==> config.mk <==
export PLATFORM = ihp-sg13g2
export DESIGN_NAME = param_seq_counter_flat
export DESIGN_NICKNAME = d
export VERILOG_FILES = /design/src/rtl/param_seq_counter_pkg.sv /design/src/rtl/param_seq_counter_if.sv /design/src/rtl/param_seq_counter_seq_lut.sv /design/src/rtl/param_seq_counter.sv /design/src/flat_wrapper.sv
export SDC_FILE = /design/constraint.sdc
export NUM_CORES = 1
export LEC_CHECK = 0
export ABC_CLOCK_PERIOD_IN_PS = 1290
export BUFFER_PORTS_ARGS = -buffer_cell sg13g2_buf_1
export CORE_AREA = 18 18 81 84
export CTS_BUF_LIST = sg13g2_buf_16
export CTS_CLUSTER_DIAMETER = 150
export CTS_CLUSTER_SIZE = 5
export DETAILED_ROUTE_END_ITERATION = 7
export DIE_AREA = 0 0 99 102
export PLACE_DENSITY = 0.52
export SYNTH_ARGS = -nofsm -noshare
export SYNTH_HDL_FRONTEND = slang
export SYNTH_HIERARCHICAL = 1
export SYNTH_SLANG_ARGS = --single-unit
==> constraint.sdc <==
create_clock -name Clk -period 1.29 [get_ports Clk]
set_clock_uncertainty 0.05 [all_clocks]
set_input_delay 0.129 -clock Clk [delete_from_list [all_inputs] [get_ports Clk]]
set_output_delay 0.129 -clock Clk [all_outputs]
set_load 0.02 [all_outputs]
==> src/rtl/param_seq_counter_pkg.sv <==
// Shared defaults and direction encoding for the modulo-N sequence counter slice.
package param_seq_counter_pkg;

  localparam int DEF_WIDTH = 4;
  localparam int DEF_MOD   = 10;
  localparam int DEF_OUT_W = 4;

  typedef enum logic {
    DIR_DOWN = 1'b0,
    DIR_UP   = 1'b1
  } dir_e;

endpackage

==> src/rtl/param_seq_counter_if.sv <==
// Control/status bundle between a counter controller (master) and the counter (slave).
interface param_seq_counter_if
  import param_seq_counter_pkg::*;
#(
  parameter int WIDTH = DEF_WIDTH,
  parameter int OUT_W = DEF_OUT_W
);

  logic             En;
  logic             Up;
  logic             Load;
  logic [WIDTH-1:0] LoadVal;
  logic [WIDTH-1:0] Count;
  logic [OUT_W-1:0] Next;
  logic             Tc;
  logic             Wrapped;

  modport master (
    output En, Up, Load, LoadVal,
    input  Count, Next, Tc, Wrapped
  );

  modport slave (
    input  En, Up, Load, LoadVal,
    output Count, Next, Tc, Wrapped
  );

endinterface

==> src/rtl/param_seq_counter_seq_lut.sv <==
// Combinational digit table: maps a count index to its programmed OUT_W-bit entry.
// Out-of-range indices (Count >= MOD) select entry 0.
module seq_lut
  import param_seq_counter_pkg::*;
#(
  parameter int                   WIDTH    = DEF_WIDTH,
  parameter int                   MOD      = DEF_MOD,
  parameter int                   OUT_W    = DEF_OUT_W,
  parameter logic [MOD*OUT_W-1:0] SEQ_INIT = '0
) (
  input  logic [WIDTH-1:0] Count,
  output logic [OUT_W-1:0] Next
);

  always_comb begin
    Next = SEQ_INIT[0 +: OUT_W];
    for (int unsigned i = 1; i < MOD; i++) begin
      if (Count == WIDTH'(i)) Next = SEQ_INIT[i*OUT_W +: OUT_W];
    end
  end

endmodule

==> src/rtl/param_seq_counter.sv <==
// Parametrised modulo-MOD up/down counter with load, enable, terminal count and wrap pulse.
// Define SEQ_COUNTER_LUT_EN to map Count through the SEQ_INIT digit table on Next.
module param_seq_counter
  import param_seq_counter_pkg::*;
#(
  parameter int                   WIDTH    = DEF_WIDTH,
  parameter int                   MOD      = DEF_MOD,
  parameter int                   OUT_W    = DEF_OUT_W,
  parameter logic [MOD*OUT_W-1:0] SEQ_INIT = '0
) (
  input  logic                Clk,
  input  logic                Clr,
  param_seq_counter_if.slave  bus
);

  localparam logic [WIDTH-1:0] MAX = WIDTH'(MOD - 1);

  logic [WIDTH-1:0] count_q;
  logic [WIDTH-1:0] count_d;
  logic             wrapped_q;
  logic             at_top;
  logic             at_bottom;
  logic             tc;
  dir_e             dir;

  assign dir = bus.Up ? DIR_UP : DIR_DOWN;

  // Illegal states above MAX are folded into the wrap conditions of both directions.
  always_comb begin
    at_top    = (count_q >= MAX);
    at_bottom = (count_q == '0) || (count_q > MAX);
    tc        = bus.En && !bus.Load && ((dir == DIR_UP) ? at_top : at_bottom);
  end

  always_comb begin
    count_d = count_q;
    if (bus.Load) begin
      count_d = (bus.LoadVal > MAX) ? MAX : bus.LoadVal;
    end else if (bus.En) begin
      if (dir == DIR_UP) count_d = at_top    ? '0  : count_q + WIDTH'(1);
      else               count_d = at_bottom ? MAX : count_q - WIDTH'(1);
    end
  end

  always_ff @(posedge Clk or posedge Clr) begin
    if (Clr) begin
      count_q   <= '0;
      wrapped_q <= 1'b0;
    end else begin
      count_q   <= count_d;
      wrapped_q <= tc;
    end
  end

  assign bus.Count   = count_q;
  assign bus.Tc      = tc;
  assign bus.Wrapped = wrapped_q;

`ifdef SEQ_COUNTER_LUT_EN
  seq_lut #(
    .WIDTH    (WIDTH),
    .MOD      (MOD),
    .OUT_W    (OUT_W),
    .SEQ_INIT (SEQ_INIT)
  ) u_lut (
    .Count (count_q),
    .Next  (bus.Next)
  );
`else
  assign bus.Next = OUT_W'(count_q);
`endif

endmodule
==> src/flat_wrapper.sv <==
// flat-port wrapper written by rule: the top's interface ports become plain ports
module param_seq_counter_flat import param_seq_counter_pkg::*;
#(
  parameter int                   WIDTH    = DEF_WIDTH,
  parameter int                   MOD      = DEF_MOD,
  parameter int                   OUT_W    = DEF_OUT_W,
  parameter logic [MOD*OUT_W-1:0] SEQ_INIT = '0
)
  (Clk, Clr, bus_En, bus_Up, bus_Load, bus_LoadVal, bus_Count, bus_Next, bus_Tc, bus_Wrapped);
  param_seq_counter_if #(.WIDTH(WIDTH), .OUT_W(OUT_W)) bus_i ();
  input  logic Clk;
  input  logic Clr;
  input wire logic [$bits(bus_i.En)-1:0] bus_En;
  input wire logic [$bits(bus_i.Up)-1:0] bus_Up;
  input wire logic [$bits(bus_i.Load)-1:0] bus_Load;
  input wire logic [$bits(bus_i.LoadVal)-1:0] bus_LoadVal;
  output wire logic [$bits(bus_i.Count)-1:0] bus_Count;
  output wire logic [$bits(bus_i.Next)-1:0] bus_Next;
  output wire logic [$bits(bus_i.Tc)-1:0] bus_Tc;
  output wire logic [$bits(bus_i.Wrapped)-1:0] bus_Wrapped;
  assign bus_i.En = bus_En;
  assign bus_i.Up = bus_Up;
  assign bus_i.Load = bus_Load;
  assign bus_i.LoadVal = bus_LoadVal;
  assign bus_Count = bus_i.Count;
  assign bus_Next = bus_i.Next;
  assign bus_Tc = bus_i.Tc;
  assign bus_Wrapped = bus_i.Wrapped;
  param_seq_counter #(.WIDTH(WIDTH), .MOD(MOD), .OUT_W(OUT_W), .SEQ_INIT(SEQ_INIT)) u_core (.Clk(Clk), .Clr(Clr), .bus(bus_i));
endmodule
==> ihp-sg13g2_excerpts/config.mk <==
# Excerpt of ihp-sg13g2/config.mk
# The design's config.mk overrides what is set with ?=.
export DONT_USE_CELLS += \
sg13g2_lgcp_1 \
sg13g2_sighold \
sg13g2_slgcp_1 \
sg13g2_dfrbp_2
export IO_PLACER_V ?= Metal2
export IO_PLACER_H ?= Metal3
export CORE_MARGIN ?= 17.5
export PLACE_DENSITY ?= 0.65
export MIN_ROUTING_LAYER    ?= Metal2
export MAX_ROUTING_LAYER    ?= Metal5
==> ihp-sg13g2_excerpts/tech.lef <==
# Excerpt of ihp-sg13g2/lef/sg13g2_tech.lef
LAYER Metal2
  TYPE ROUTING ;
  DIRECTION VERTICAL ;
  PITCH 0.48 ;
  WIDTH 0.20 ;
END Metal2
LAYER Metal3
  TYPE ROUTING ;
  DIRECTION HORIZONTAL ;
  PITCH 0.42 ;
  WIDTH 0.20 ;
END Metal3
LAYER Metal4
  TYPE ROUTING ;
  DIRECTION VERTICAL ;
  PITCH 0.48 ;
  WIDTH 0.20 ;
END Metal4
LAYER Metal5
  TYPE ROUTING ;
  DIRECTION HORIZONTAL ;
  PITCH 0.42 ;
  WIDTH 0.20 ;
END Metal5
# Excerpt of ihp-sg13g2/lef/sg13g2_stdcell.lef
SITE CoreSite
  CLASS CORE ;
  SIZE 0.48 BY 3.78 ;
END CoreSite
==> ihp-sg13g2_excerpts/setRC.tcl <==
# Excerpt of ihp-sg13g2/setRC.tcl
# Resistance in kohm and capacitance in pF, per um of wire. Final timing uses extracted values instead.
set_layer_rc -layer Metal2 -resistance 2.53519E-03 -capacitance 1.69121E-04
set_layer_rc -layer Metal3 -resistance 1.54329E-03 -capacitance 1.82832E-04
set_layer_rc -layer Metal4 -resistance 6.31424E-04 -capacitance 1.66454E-04
set_layer_rc -layer Metal5 -resistance 6.84051E-04 -capacitance 8.57431E-05
set_wire_rc -signal -resistance 2.07259E-03 -capacitance 1.73072E-04
set_wire_rc -clock -resistance 2.48603E-03 -capacitance 1.44812E-04
==> ihp-sg13g2_excerpts/cells.lib <==
/* An excerpt, not the whole library; the values are those that the flow read. It holds, for a
   selection of cell families, the type with the most instances after synthesis of the first run.
   Some cells of the worst setup path after layout of the first run are included. Some of that
   path's arcs have their delay table, with only the index points near the path's slews and loads.
   Of an arc's conditions, only those that set its delay on the path are kept. The other tables are
   samples, cut to their first index points. Everything else is left out. */
/* ihp-sg13g2/lib/sg13g2_stdcell_typ_1p20V_25C.lib */
library (sg13g2_stdcell_typ_1p20V_25C) {
  delay_model : table_lookup;
  capacitive_load_unit (1,pf);
  leakage_power_unit : "1pW";
  time_unit : "1ns";
  voltage_unit : "1V";
  input_threshold_pct_fall : 50;
  input_threshold_pct_rise : 50;
  nom_temperature : 25;
  nom_voltage : 1.2;
  output_threshold_pct_fall : 50;
  output_threshold_pct_rise : 50;
  slew_lower_threshold_pct_fall : 20;
  slew_lower_threshold_pct_rise : 20;
  slew_upper_threshold_pct_fall : 80;
  slew_upper_threshold_pct_rise : 80;
  operating_conditions (sg13g2_stdcell_typ_1p20V_25C) {
    process : 1;
    temperature : 25;
    voltage : 1.2;
  }
  lu_table_template (TIMING_DELAY_7x7ds1) {
    variable_1 : input_net_transition;
    variable_2 : total_output_net_capacitance;
  }
  power_lut_template (passive_POWER_7x1ds1) {
    variable_1 : input_transition_time;
  }
  cell (sg13g2_a22oi_1) {
    area : 10.8486;
    pin (Y) {
      direction : "output";
      function : "!((A1*A2)+(B1*B2))";
      max_capacitance : 0.3;
      timing () {
        related_pin : "A2";
        timing_sense : negative_unate;
        timing_type : combinational;
        when : "(A1 * B1)";
        cell_fall (TIMING_DELAY_7x7ds1) {
          index_1 ("0.0186, 0.0966, 0.174");
          index_2 ("0.001, 0.0234");
          values ( \
            "0.0483823, 0.143352", \
            "0.0785711, 0.180684", \
            "0.0991092, 0.213344" \
          );
        }
      }
    }
    pin (A1) {
      direction : "input";
      capacitance : 0.00310361;
    }
    pin (A2) {
      direction : "input";
      capacitance : 0.00309569;
    }
    pin (B1) {
      direction : "input";
      capacitance : 0.00303787;
    }
    pin (B2) {
      direction : "input";
      capacitance : 0.00301539;
    }
  }
  cell (sg13g2_buf_1) {
    area : 7.2576;
    pin (X) {
      direction : "output";
      function : "A";
      max_capacitance : 0.3;
      timing () {
        related_pin : "A";
        timing_sense : positive_unate;
        timing_type : combinational;
        cell_rise (TIMING_DELAY_7x7ds1) {
          index_1 ("0.0186, 0.0966, 0.174");
          index_2 ("0.001, 0.0234");
          values ( \
            "0.0497009, 0.115315", \
            "0.0829743, 0.149228", \
            "0.103788, 0.170779" \
          );
        }
      }
    }
    pin (A) {
      direction : "input";
      capacitance : 0.00226339;
    }
  }
  cell (sg13g2_dfrbpq_1) {
    area : 48.9888;
    cell_leakage_power : 510.516;
    pin (Q) {
      direction : "output";
      function : "IQ";
      max_capacitance : 0.3;
      timing () {
        related_pin : "CLK";
        timing_sense : non_unate;
        timing_type : rising_edge;
        cell_rise (TIMING_DELAY_7x7ds1) {
          index_1 ("0.0186, 0.0966");
          index_2 ("0.001, 0.0234, 0.039");
          values ( \
            "0.156312, 0.221556, 0.264872", \
            "0.193883, 0.259702, 0.303134" \
          );
        }
      }
    }
    pin (CLK) {
      direction : "input";
      capacitance : 0.00276968;
      internal_power () {
        rise_power (passive_POWER_7x1ds1) {
          index_1 ("0.0186, 0.0966, 0.174");
          values ( \
            "0.0110468, 0.0106605, 0.0106869" \
          );
        }
      }
    }
    pin (D) {
      direction : "input";
      capacitance : 0.00141962;
    }
    pin (RESET_B) {
      direction : "input";
      capacitance : 0.00508666;
    }
    ff (IQ,IQN) {
      clear : "RESET_B'";
      clocked_on : "CLK";
      next_state : "D";
    }
  }
  cell (sg13g2_inv_2) {
    area : 7.2576;
    pin (Y) {
      direction : "output";
      function : "!(A)";
      max_capacitance : 0.6;
      timing () {
        related_pin : "A";
        timing_sense : negative_unate;
        timing_type : combinational;
        cell_fall (TIMING_DELAY_7x7ds1) {
          index_1 ("0.0186, 0.0966");
          index_2 ("0.001, 0.0468, 0.078");
          values ( \
            "0.0173028, 0.0716669, 0.106156", \
            "0.0342181, 0.117249, 0.15504" \
          );
        }
      }
    }
    pin (A) {
      direction : "input";
      capacitance : 0.00567488;
    }
  }
  cell (sg13g2_nand3_1) {
    area : 9.072;
    pin (Y) {
      direction : "output";
      function : "!(A*B*C)";
      max_capacitance : 0.3;
      timing () {
        related_pin : "A";
        timing_sense : negative_unate;
        timing_type : combinational;
        cell_rise (TIMING_DELAY_7x7ds1) {
          index_1 ("0.0186, 0.0966");
          index_2 ("0.001, 0.0234, 0.039");
          values ( \
            "0.0256186, 0.0893872, 0.132626", \
            "0.0492942, 0.132368, 0.176997" \
          );
        }
      }
    }
    pin (A) {
      direction : "input";
      capacitance : 0.00287977;
    }
    pin (B) {
      direction : "input";
      capacitance : 0.00300949;
    }
    pin (C) {
      direction : "input";
      capacitance : 0.00297917;
    }
  }
  cell (sg13g2_nor2_1) {
    area : 7.2576;
    cell_leakage_power : 82.9235;
    pin (Y) {
      direction : "output";
      function : "!(A+B)";
      max_capacitance : 0.3;
    }
    pin (A) {
      direction : "input";
      capacitance : 0.00304068;
    }
    pin (B) {
      direction : "input";
      capacitance : 0.00291906;
    }
  }
  cell (sg13g2_nor3_1) {
    area : 9.072;
    pin (Y) {
      direction : "output";
      function : "!(A+B+C)";
      max_capacitance : 0.3;
      timing () {
        related_pin : "C";
        timing_sense : negative_unate;
        timing_type : combinational;
        cell_rise (TIMING_DELAY_7x7ds1) {
          index_1 ("0.0186, 0.0966");
          index_2 ("0.001, 0.0234");
          values ( \
            "0.05497, 0.255903", \
            "0.079928, 0.28532" \
          );
        }
      }
    }
    pin (A) {
      direction : "input";
      capacitance : 0.00301098;
    }
    pin (B) {
      direction : "input";
      capacitance : 0.00302226;
    }
    pin (C) {
      direction : "input";
      capacitance : 0.00289876;
    }
  }
  cell (sg13g2_o21ai_1) {
    area : 9.072;
    cell_leakage_power : 126.64;
    pin (Y) {
      direction : "output";
      function : "!((A1+A2)*B1)";
      max_capacitance : 0.3;
    }
    pin (A1) {
      direction : "input";
      capacitance : 0.00337155;
    }
    pin (A2) {
      direction : "input";
      capacitance : 0.0033406;
    }
    pin (B1) {
      direction : "input";
      capacitance : 0.00320963;
    }
  }
}
Use of the excerpt's cells after synthesis of the first run
{"lib_cell": "o21ai_1", "n": 6, "total_area_um2": 54.4}
{"lib_cell": "nor2_1", "n": 6, "total_area_um2": 43.5}
{"lib_cell": "dfrbpq_1", "n": 5, "total_area_um2": 244.9}
{"lib_cell": "nor3_1", "n": 4, "total_area_um2": 36.3}
{"lib_cell": "buf_1", "n": 4, "total_area_um2": 29.0}
{"lib_cell": "a22oi_1", "n": 3, "total_area_um2": 32.5}
{"lib_cell": "nand3_1", "n": 1, "total_area_um2": 9.1}
{"lib_cell": "inv_2", "n": 1, "total_area_um2": 7.3}
{"lib_cell": "other types (22)", "n": 35, "total_area_um2": 529.8}
{"lib_cell": "total", "n": 65, "total_area_um2": 986.9}

Worst setup path after layout of the first run, arc by arc
With extracted wires. A load is pins plus wire; the timer also models wire resistance, so a delay can differ from the table's value at that load.
{"block": "layout_path_start", "path_type": "flip-flop to output port", "launch_clk_at_ns": 0.1164}
{"lib_cell": "dfrbpq_1", "arc": "CLK -> Q", "edges": "rise -> rise", "input_wire_delay_ns": 0.0000, "input_transition_ns": 0.0172, "fanout": 8, "output_load_pF": 0.0374, "cell_delay_ns": 0.2594, "t_out_ns": 0.3759}
{"lib_cell": "buf_1", "arc": "A -> X", "edges": "rise -> rise", "input_wire_delay_ns": 0.0006, "input_transition_ns": 0.1568, "fanout": 2, "output_load_pF": 0.0101, "cell_delay_ns": 0.1264, "t_out_ns": 0.5028}
{"lib_cell": "inv_2", "arc": "A -> Y", "edges": "rise -> fall", "input_wire_delay_ns": 0.0001, "input_transition_ns": 0.0532, "fanout": 3, "output_load_pF": 0.0169, "cell_delay_ns": 0.0480, "t_out_ns": 0.5510}
{"lib_cell": "nand3_1", "arc": "A -> Y", "edges": "fall -> rise", "input_wire_delay_ns": 0.0001, "input_transition_ns": 0.0368, "fanout": 1, "output_load_pF": 0.0050, "cell_delay_ns": 0.0434, "t_out_ns": 0.5945}
{"lib_cell": "a22oi_1", "arc": "A2 -> Y", "edges": "rise -> fall", "input_wire_delay_ns": 0.0000, "input_transition_ns": 0.0502, "fanout": 1, "output_load_pF": 0.0046, "cell_delay_ns": 0.0762, "t_out_ns": 0.6708}
{"lib_cell": "nor3_1", "arc": "C -> Y", "edges": "fall -> rise", "input_wire_delay_ns": 0.0000, "input_transition_ns": 0.0704, "fanout": 2, "output_load_pF": 0.0068, "cell_delay_ns": 0.1238, "t_out_ns": 0.7947}
{"lib_cell": "buf_1", "arc": "A -> X", "edges": "rise -> rise", "input_wire_delay_ns": 0.0001, "input_transition_ns": 0.1244, "fanout": 1, "output_load_pF": 0.0228, "cell_delay_ns": 0.1549, "t_out_ns": 0.9497}
{"block": "layout_path_end", "arrival_time_ns": 0.9500, "required_ns": 1.1110, "path_slack_ns": 0.1610}

==> results.py, run 1 <==
metrics = {
    "timing": {
        "slew_headroom_pct": 92.5,
        "fanout_violations": 0,
        "worstMarginPinSlew_ns": 0.188,
        "whs_ns": 0.161,
        "fmax_mhz": 886,
        "maxSlewViolCount": 0,
        "period_share_pct": 87.5,
        "setup_ws_ns": 0.161,
        "finalSetupViolCount": 0,
        "setup-tns-final_ns": 0,
        "min_period_ns": 1.13,
        "rsz0062_at_grt": "false",
        "finalHoldViolCount": 0,
    },
    "pwr": {
        "power_density_nw_per_um2": 724,
        "p_leak_nw": 187,
        "peakVddDrop_v": 0.000797,
    },
    "die": {
        "initial_core_util_pct": 24.6,
        "rows": 17,
        "fp.dieW_um": 99,
        "core_area_um2": 4010,
        "pin_count": 19,
        "tap_cells": 0,
        "die_y_um": 102,
        "fp.dieArea_um2": 10100,
    },
    "routing": {
        "routed_wirelength_um": 1920,
        "dr_total_vias": 484,
        "routedWlPerCell_um": 22.6,
        "drt_first_pass_iters": 4,
        "viasPerCell": 5.69,
        "drtAntennaViolNets": 0,
        "drcViolationCount": 0,
        "drt_iter0_markers": 67,
    },
    "grt": {
        "grt_start_max_net_pins": 9,
        "grt_pass1_vias": 525,
        "grt_usage_pct": 2.91,
        "grt_remaining_overflow": 0,
        "grt_pass1_wl_um": 3250,
        "antenna_found_initial": 0,
    },
    "place": {
        "io_buffers": 18,
        "post-place-ws_ns": 0.252,
        "dpl.cell_count": 81,
        "dpl_cell_area_um2": 954,
        "hpwl_um": 1620,
        "place_congestion": 0.455,
    },
    "status": {
        "outcome": "finished clean",
    },
    "layout": {
        "nets": 95,
        "drive_gt1_share_pct": 12.9,
        "nFillCells": 286,
        "syn_to_final_growth_pct": 11.0,
        "layout.cells.non_filler": 85,
        "fin_area_um2": 1100,
        "n_antenna_cell": 0,
    },
    "setup_path": {
        "setup.worst_path.end_class": "output pin",
        "critPathLaunchType": "flip-flop",
        "path_class": "flip-flop to output pin",
        "crit_arrival_ns": 0.95,
        "worst_ep_required_time_ns": 1.11,
        "crit_fanout": 8,
    },
    "job": {
        "cap_violations": 0,
    },
    "yosys": {
        "yosys_warnings": 4,
        "synth_area_um2": 987,
        "synth_simple_gate_area_share_pct": 25.7,
        "synth_comb_area_leader": "simple AND/OR/NAND/NOR gates",
        "synthMuxAreaShare_pct": 3.86,
        "ys_ff_latch": 5,
        "ys.flop_type": "dfrbpq_1",
        "avgSynthCellArea_um2": 15.2,
        "ys_seq_area_share_pct": 24.8,
        "synthCells": 65,
        "ys_types": 30,
        "synth-xor-area-share_pct": 2.94,
        "syn_nets": 74,
        "synth-compound-area-share_pct": 17.8,
    },
    "clock_tree": {
        "cts-root-buf": "buf_16",
        "htreeDepth": 1,
        "path_clk_slew_ns": 0.02,
        "cts_hold_buf": 0,
        "postCtsSetupBuffers": 0,
        "cts_inserted_buffers": 3,
        "clock_latency_ns": 0.12,
        "cts_tree": "done",
        "clk_path_buf_depth": 2,
        "cts_num_sinks": 5,
        "cts_resized": 0,
    },
    "hold_path": {
        "holdCritPathClass": "input pin to flip-flop",
    },
}
==> state kept, by name (all words and copies together), names as in the netlist <==
signal              cells
u_core/bus.Wrapped      1
u_core/bus.Count        4
==> placed cells by master, fill, tap and decap left out, types with 2 or more instances in the layout <==
| cell | Yosys | final |
|---|---|---|
| a21oi_1 | 2 | 2 |
| dfrbpq_1 | 5 | 5 |
| buf_16 | 3 | 3 |
| o21ai_1 | 6 | 6 |
| nor2_1 | 6 | 6 |
| inv_1 | 3 | 4 |
| buf_1 | 4 | 26 |
| nor2b_1 | 3 | 3 |
| nand2_1 | 2 | 2 |
| nand2b_1 | 3 | 3 |
| a22oi_1 | 3 | 3 |
| nor3_1 | 4 | 4 |
| a221oi_1 | 3 | 3 |
==> synthesized netlist by cell type (2+ instances only) <==
cell | instances | area [um^2]
nand2_1 | 2 | 14.5
nor2b_1 | 3 | 27.2
dfrbpq_1 | 5 | 245
buf_1 | 4 | 29.0
a21oi_1 | 2 | 18.1
nand2b_1 | 3 | 27.2
o21ai_1 | 6 | 54.4
a221oi_1 | 3 | 43.5
buf_16 | 3 | 136
buf_8 | 2 | 47.2
nor3_1 | 4 | 36.3
inv_1 | 3 | 16.3
nor2_1 | 6 | 43.5
a22oi_1 | 3 | 32.5
==> cells by family after synthesis <==
| family | Yosys count |
|---|---|
| simple gates | 26 |
| compound gates | 16 |
| buf+inv | 14 |
| flops | 5 |
| xor+xnor | 2 |
| mux | 2 |
==> worst max-delay path, stage by stage, from the launching register on <==
cell      delay [ns]
dfrbpq_1        0.26
buf_1           0.13
inv_2           0.05
nand3_1         0.04
a22oi_1         0.08
nor3_1          0.12
buf_1           0.15
==> power by group <==
group / internal, W / switching (W)
clock: 0.000339 / 0.0000736
combinational: 0.0000578 / 0.0000778
sequential: 0.000226 / 0.0000180
total: 0.000624 / 0.000169
==> through the flow <==
| stage | util [%] | power [W] |
|---|---|---|
| after floorplan | - | 0.000388 |
| after global placement | 23.8 | 0.000382 |
| after detailed placement | 23.8 | 0.000382 |
| after CTS | 27.3 | 0.000799 |
| after global routing | 27.3 | 0.000829 |
| final | 27.3 | 0.000793 |
==> final timing paths <==
| path | from | to | slack (ns) | cells after the start |
|---|---|---|---|---|
| max | u_core/bus.Count[1] | bus_Tc | 0.16 | 6 |
| min | bus_LoadVal[2] | u_core/bus.Count[2] | 0.16 | 3 |
| max reg2reg | u_core/bus.Count[3] | u_core/bus.Count[0] | 0.27 | 5 |
| min reg2reg | u_core/bus.Count[3] | u_core/bus.Wrapped | 0.38 | 2 |
| max in group asynchronous | Clr | u_core/bus.Count[0] | 0.89 | 2 |
| min in group asynchronous | Clr | u_core/bus.Count[2] | 0.28 | 2 |
==> metal layers <==
metal	vias up	share of wire, %	wire, um	global-route usage [%]
Metal1	267	-	-	-
Metal2	215	48	922	7.05
Metal3	2	52	994	4.79
Metal4	0	0.36	7	0
Metal5	-	0	0	0
==> final cells by class <==
cell class / instances / area (um^2) / area share [%]
multi-input combinational: 46 / 497 / 45.4
sequential: 5 / 245 / 22.4
timing repair buffer: 26 / 189 / 17.2
clock buffer: 3 / 136 / 12.4
inverter: 4 / 23.6 / 2.15
clock inverter: 1 / 5.44 / 0.497
No activity file was read; power rests on OpenSTA's default activity.
==> run 2, diff against run 1 <==
--- a/config.mk
+++ b/config.mk
@@ -7,13 +7,15 @@
 export LEC_CHECK = 0
 export ABC_CLOCK_PERIOD_IN_PS = 1290
 export BUFFER_PORTS_ARGS = -buffer_cell sg13g2_buf_1
+export CELL_PAD_IN_SITES_DETAIL_PLACEMENT = 1
+export CELL_PAD_IN_SITES_GLOBAL_PLACEMENT = 1
 export CORE_AREA = 18 18 81 84
 export CTS_BUF_LIST = sg13g2_buf_16
 export CTS_CLUSTER_DIAMETER = 150
 export CTS_CLUSTER_SIZE = 5
 export DETAILED_ROUTE_END_ITERATION = 7
 export DIE_AREA = 0 0 99 102
-export PLACE_DENSITY = 0.52
+export PLACE_DENSITY = 0.62
 export SYNTH_ARGS = -nofsm -noshare
 export SYNTH_HDL_FRONTEND = slang
 export SYNTH_HIERARCHICAL = 1
==> run 2 against run 1 <==
Effect of this change:
- maximum frequency decreased by 2.5%
- highest routed layer unchanged
- worst setup slack got worse by 0.029 ns
- power about the same
- sequential power about the same
==> results.py, run 2 (synthesis gave the netlist of run 1 again) <==
metrics = {
    "timing": {
        "fanout_violations": 0,
        "slew_headroom_pct": 92.8,
        "setup_ws_ns": 0.132,
        "finalHoldViolCount": 0,
        "whs_ns": 0.154,
        "maxSlewViolCount": 0,
        "period_share_pct": 89.8,
        "rsz0062_at_grt": "false",
        "worstMarginPinSlew_ns": 0.179,
        "fmax_mhz": 863,
        "finalSetupViolCount": 0,
        "setup-tns-final_ns": 0,
        "min_period_ns": 1.16,
    },
    "job": {
        "cap_violations": 0,
    },
    "clock_tree": {
        "postCtsSetupBuffers": 0,
        "cts_num_sinks": 5,
        "htreeDepth": 1,
        "cts_inserted_buffers": 3,
        "clk_path_buf_depth": 2,
        "cts_hold_buf": 0,
        "path_clk_slew_ns": 0.02,
        "cts_resized": 0,
        "cts-root-buf": "buf_16",
        "cts_tree": "done",
        "clock_latency_ns": 0.12,
    },
    "layout": {
        "fin_area_um2": 1090,
        "n_antenna_cell": 0,
        "largest_reg_flops": 4,
        "mostFrequentLayoutCells": "buf_1, nor2_1, o21ai_1",
        "drive_gt1_share_pct": 14.3,
        "syn_to_final_growth_pct": 10.5,
        "nets": 94,
        "final_common_cell": "buf_1",
        "nFillCells": 316,
        "finish.utilization_pct": 27.2,
    },
    "routing": {
        "drt_iter0_markers": 27,
        "routed_wirelength_um": 1920,
        "drt_first_pass_iters": 4,
        "top_layer": "Metal4",
        "dr_total_vias": 472,
        "routed-wl-metal4_um": 15,
        "routedWlPerCell_um": 22.9,
        "drcViolationCount": 0,
        "wl_metal2_um": 1250,
        "dr_wl_metal3_um": 659,
        "drtAntennaViolNets": 0,
        "viasPerCell": 5.62,
    },
    "setup_path": {
        "path_class": "flip-flop to output pin",
        "critPathLaunchType": "flip-flop",
        "setup.worst_path.end_class": "output pin",
        "critPathSlowestCell": "dfrbpq_1",
        "crit_arrival_ns": 0.98,
        "reg2reg_setup_slack_ns": 0.29,
        "max_stage_delay_ns": 0.24,
        "crit_fanout": 8,
        "worst_ep_required_time_ns": 1.11,
        "path_cells": "buf_2, inv_1, nand3_1, a22oi_1, nor3_1, buf_1",
    },
    "hold_path": {
        "holdCritPathClass": "input pin to flip-flop",
    },
    "die": {
        "fp.dieArea_um2": 10100,
        "pin_count": 19,
        "rows": 17,
        "fp.dieW_um": 99,
        "core_area_um2": 4010,
        "tap_cells": 0,
        "initial_core_util_pct": 24.6,
        "die_y_um": 102,
    },
    "place": {
        "place_congestion": 0.436,
        "dpl_cell_area_um2": 949,
        "post-place-ws_ns": 0.256,
        "hpwl_um": 1600,
        "io_buffers": 18,
    },
    "pwr": {
        "p_leak_nw": 178,
        "power_density_nw_per_um2": 727,
        "peakVddDrop_v": 0.00103,
    },
    "grt": {
        "grt_usage_pct": 2.73,
        "grt_remaining_overflow": 0,
        "grt_start_max_net_pins": 9,
        "grt_pass1_wl_um": 3000,
        "antenna_found_initial": 0,
        "grt_pass1_vias": 481,
    },
    "status": {
        "outcome": "finished clean",
    },
}
## run 2: stage by stage
step	std cells	total power, W
6_report	84	0.000793
5_1_grt	84	0.000824
4_1_cts	84	0.000798
3_5_place_dp	80	0.000383
3_3_place_gp	80	0.000382
2_1_floorplan	65	0.000388
## run 2: final timing paths
path,from,to,cells past startpoint
max,u_core/bus.Count[2],bus_Tc,6
min,bus_LoadVal[1],u_core/bus.Count[1],3
max reg2reg,u_core/bus.Count[0],u_core/bus.Count[3],5
min reg2reg,u_core/bus.Count[3],u_core/bus.Wrapped,2
max in group asynchronous,Clr,u_core/bus.Count[0],2
min in group asynchronous,Clr,u_core/bus.Count[1],2
## run 2: power breakdown
group          switching [W]  total [W]  internal [W]
Sequential         0.0000183   0.000245      0.000226
Clock              0.0000709   0.000410      0.000339
Combinational      0.0000800   0.000137     0.0000575
Total               0.000169   0.000793      0.000623
## run 2: layer usage
| layer | global-route usage [%] | up-vias |
|---|---|---|
| Metal2 | 8.37 | 208 |
| Metal1 | - | 261 |
| Metal5 | 0 | - |
| Metal4 | 0 | 0 |
| Metal3 | 3.12 | 3 |
## run 2: worst max-delay path: cells and delay by family, from the launching register on
kind                   cells  cell delay [ns]
and+or+nand+nor            2             0.17
AOI/OAI and AO/OA          1             0.10
DFF                        1             0.24
buffers and inverters      3             0.35
## run 2: layout make-up
type,count,area (um^2),area share [%]
clock inverter,1,5.44,0.499
multi-input combinational,46,497,45.6
timing repair buffer,25,183,16.8
sequential,5,245,22.5
inverter,4,23.6,2.16
clock buffer,3,136,12.5
==> run 3, diff against run 2 <==
--- a/config.mk
+++ b/config.mk
@@ -5,6 +5,7 @@
 export SDC_FILE = /design/constraint.sdc
 export NUM_CORES = 1
 export LEC_CHECK = 0
+export ABC_AREA = 1
 export ABC_CLOCK_PERIOD_IN_PS = 1290
 export BUFFER_PORTS_ARGS = -buffer_cell sg13g2_buf_1
 export CELL_PAD_IN_SITES_DETAIL_PLACEMENT = 1
@@ -15,7 +16,7 @@
 export CTS_CLUSTER_SIZE = 5
 export DETAILED_ROUTE_END_ITERATION = 7
 export DIE_AREA = 0 0 99 102
-export PLACE_DENSITY = 0.62
+export PLACE_DENSITY = 0.56
 export SYNTH_ARGS = -nofsm -noshare
 export SYNTH_HDL_FRONTEND = slang
 export SYNTH_HIERARCHICAL = 1
==> run 3 against run 2 <==
Effect of this change:
- worst setup slack improved by 0.018 ns
- clock power rose by 1%
- hold slack gained 0.028 ns
- utilization shrank 2.6 points
- maximum frequency grew 1.5%
- clock-buffer cell count unchanged
- power is 6.1% higher
==> results.py, run 3 <==
metrics = {
    "die": {
        "rows": 17,
        "core_area_um2": 4010,
        "tap_cells": 0,
        "initial_core_util_pct": 18.5,
        "fp.dieW_um": 99,
        "fp.dieArea_um2": 10100,
        "die_y_um": 102,
        "pin_count": 19,
    },
    "grt": {
        "grt_remaining_overflow": 0,
        "grt_usage_pct": 2.89,
        "grt_start_max_net_pins": 8,
        "antenna_found_initial": 0,
        "grt_pass1_wl_um": 3060,
        "grt_pass1_vias": 467,
    },
    "setup_path": {
        "critPathLaunchType": "flip-flop",
        "timing.rr.end": "u_core/bus.Count[3]",
        "crit_fanout": 6,
        "path_class": "flip-flop to output pin",
        "ff2ff_path_depth": 9,
        "reg2reg_setup_slack_ns": 0.36,
        "cp-startpoint": "u_core/bus.Count[0]",
        "r2r-start": "u_core/bus.Count[0]",
        "worst_ep_required_time_ns": 1.11,
        "setup.worst_path.end_class": "output pin",
        "endpoint": "bus_Tc",
        "crit_arrival_ns": 0.96,
    },
    "routing": {
        "dr_total_vias": 420,
        "routedWlPerCell_um": 23.5,
        "viasPerCell": 5.12,
        "wl_metal2_um": 1090,
        "drcViolationCount": 0,
        "routed_wirelength_um": 1930,
        "drtAntennaViolNets": 0,
        "dr_wl_metal3_um": 836,
        "drt_first_pass_iters": 2,
        "routed-wl-metal4_um": 0,
        "drt_iter0_markers": 8,
    },
    "place": {
        "dpl.cell_count": 78,
        "post-place-ws_ns": 0.254,
        "hpwl_um": 1670,
        "place_congestion": 0.525,
        "io_buffers": 18,
        "dpl_cell_area_um2": 842,
    },
    "yosys": {
        "ys_ff_latch": 5,
        "synth_area_um2": 740,
        "avgSynthCellArea_um2": 11.6,
        "synthCells": 64,
        "yosysTopAreaCellShare_pct": 33.1,
        "synth_area_leaders": "dfrbpq_1, nand2_1, nor2_1, a21oi_1, nand3_1",
        "yosys_warnings": 4,
        "synth_common_cells": "nand2_1, nor2_1, inv_1",
        "ys_types": 17,
        "ys_seq_area_share_pct": 33.1,
        "ys.flop_type": "dfrbpq_1",
        "syn_nets": 73,
        "synth_area_leader_cell": "dfrbpq_1",
        "synthMostInstantiatedCell": "nand2_1",
    },
    "pwr": {
        "peakVddDrop_v": 0.00147,
        "pwr-share-comb_pct": 20.0,
        "p_switching_w": 0.000201,
        "clkPwrFrac_pct": 49.3,
        "power_switching_share_pct": 23.9,
        "seq_power_share_pct": 30.7,
        "power_density_nw_per_um2": 852,
        "p_leak_nw": 184,
        "p_int_w": 0.000640,
    },
    "timing": {
        "fanout_violations": 0,
        "setup_ws_ns": 0.149,
        "finalSetupViolCount": 0,
        "finalHoldViolCount": 0,
        "maxSlewViolCount": 0,
        "worstMarginPinSlew_ns": 0.179,
        "setup-tns-final_ns": 0,
        "period_share_pct": 88.4,
        "slew_headroom_pct": 92.9,
        "min_period_ns": 1.14,
        "fmax_mhz": 877,
        "rsz0062_at_grt": "false",
    },
    "clock_tree": {
        "cts_tree": "done",
        "htreeDepth": 1,
        "postCtsSetupBuffers": 0,
        "cts_num_sinks": 5,
        "path_clk_slew_ns": 0.02,
        "cts_inserted_buffers": 3,
        "clock_latency_ns": 0.12,
        "clk_path_buf_depth": 2,
        "cts-root-buf": "buf_16",
    },
    "job": {
        "cap_violations": 0,
    },
    "layout": {
        "final_common_cell": "buf_1",
        "syn_to_final_growth_pct": 33.3,
        "fin_area_um2": 987,
        "layout.cells.non_filler": 82,
        "mostFrequentLayoutCells": "buf_1, nand2_1, nor2_1",
        "n_antenna_cell": 0,
        "drive_gt1_share_pct": 13.4,
        "largest_reg_flops": 4,
        "nets": 92,
    },
    "status": {
        "outcome": "finished clean",
    },
    "hold_path": {
        "holdCritPathClass": "input pin to flip-flop",
    },
}
[run 3: cell types whose count changed after synthesis, sizes merged, moves of 4 or more]
cell	delta
nand2	+14
nand3	+4
o21ai	-5
nor3	-5
nor2	+4
buf	-6
[run 3: worst min path at each step]
stage	from	to	slack (ns)	cells after the start
2_1_floorplan	bus_En	u_core/bus.Count[0]	0.21	2
3_3_place_gp	bus_En	u_core/bus.Wrapped	0.30	3
3_5_place_dp	bus_En	u_core/bus.Wrapped	0.30	3
4_1_cts	bus_En	u_core/bus.Wrapped	0.18	3
5_1_grt	bus_LoadVal[0]	u_core/bus.Count[0]	0.20	3
6_report	bus_En	u_core/bus.Wrapped	0.18	3
[run 3: area by class of cell]
type,instances,area [um^2]
inverter,7,39.9
clock inverter,1,5.44
sequential,5,245
timing repair buffer,18,131
clock buffer,3,136
multi-input combinational,48,430
fill,320,3020
[run 3: cell families after synthesis]
group	Yosys count	synth area share (%)
and+or+nand+nor	39	44.6
DFF	5	33.1
AOI/OAI and AO/OA	7	9.07
xor gates and xnor gates	2	3.92
buffers and inverters	11	9.31
[run 3: per-stage QoR]
stage	hold WS, ns	utilization, %	total power, W
finish	0.182	24.6	0.000841
global route	0.195	24.6	0.000878
CTS	0.177	24.5	0.000849
detailed placement	0.301	21.0	0.000430
global placement	0.297	21.0	0.000429
floorplan	0.205	-	0.000376
[run 3: power by group through the flow]
stage / clock, W / combinational, W / sequential, W
2_1_floorplan: 0 / 0.000110 / 0.000266
3_3_place_gp: 0 / 0.000169 / 0.000260
3_5_place_dp: 0 / 0.000169 / 0.000261
4_1_cts: 0.000419 / 0.000170 / 0.000260
5_1_grt: 0.000426 / 0.000188 / 0.000263
6_report: 0.000415 / 0.000168 / 0.000258
[run 3: worst max-delay path: stages (launching register included)]
cell	delay (ns)
dfrbpq_1	0.22
nor2_2	0.12
nand2_1	0.11
nand2_1	0.08
nand3_1	0.08
nor2_1	0.09
buf_1	0.14
[run 3: per-layer routing]
metal | GRT usage (%) | vias to the layer above | share of wire, %
Metal1 | - | 237 | -
Metal2 | 7.48 | 183 | 57
Metal5 | 0 | - | 0
Metal3 | 4.38 | 0 | 43
Metal4 | 0 | 0 | 0
[run 3: repair_timing]
item	4_1_cts	5_1_grt
endpoints found under the hold margin	0	0
gates resized for setup	0	1
setup endpoints to repair	0	1
hold buffers	0	0
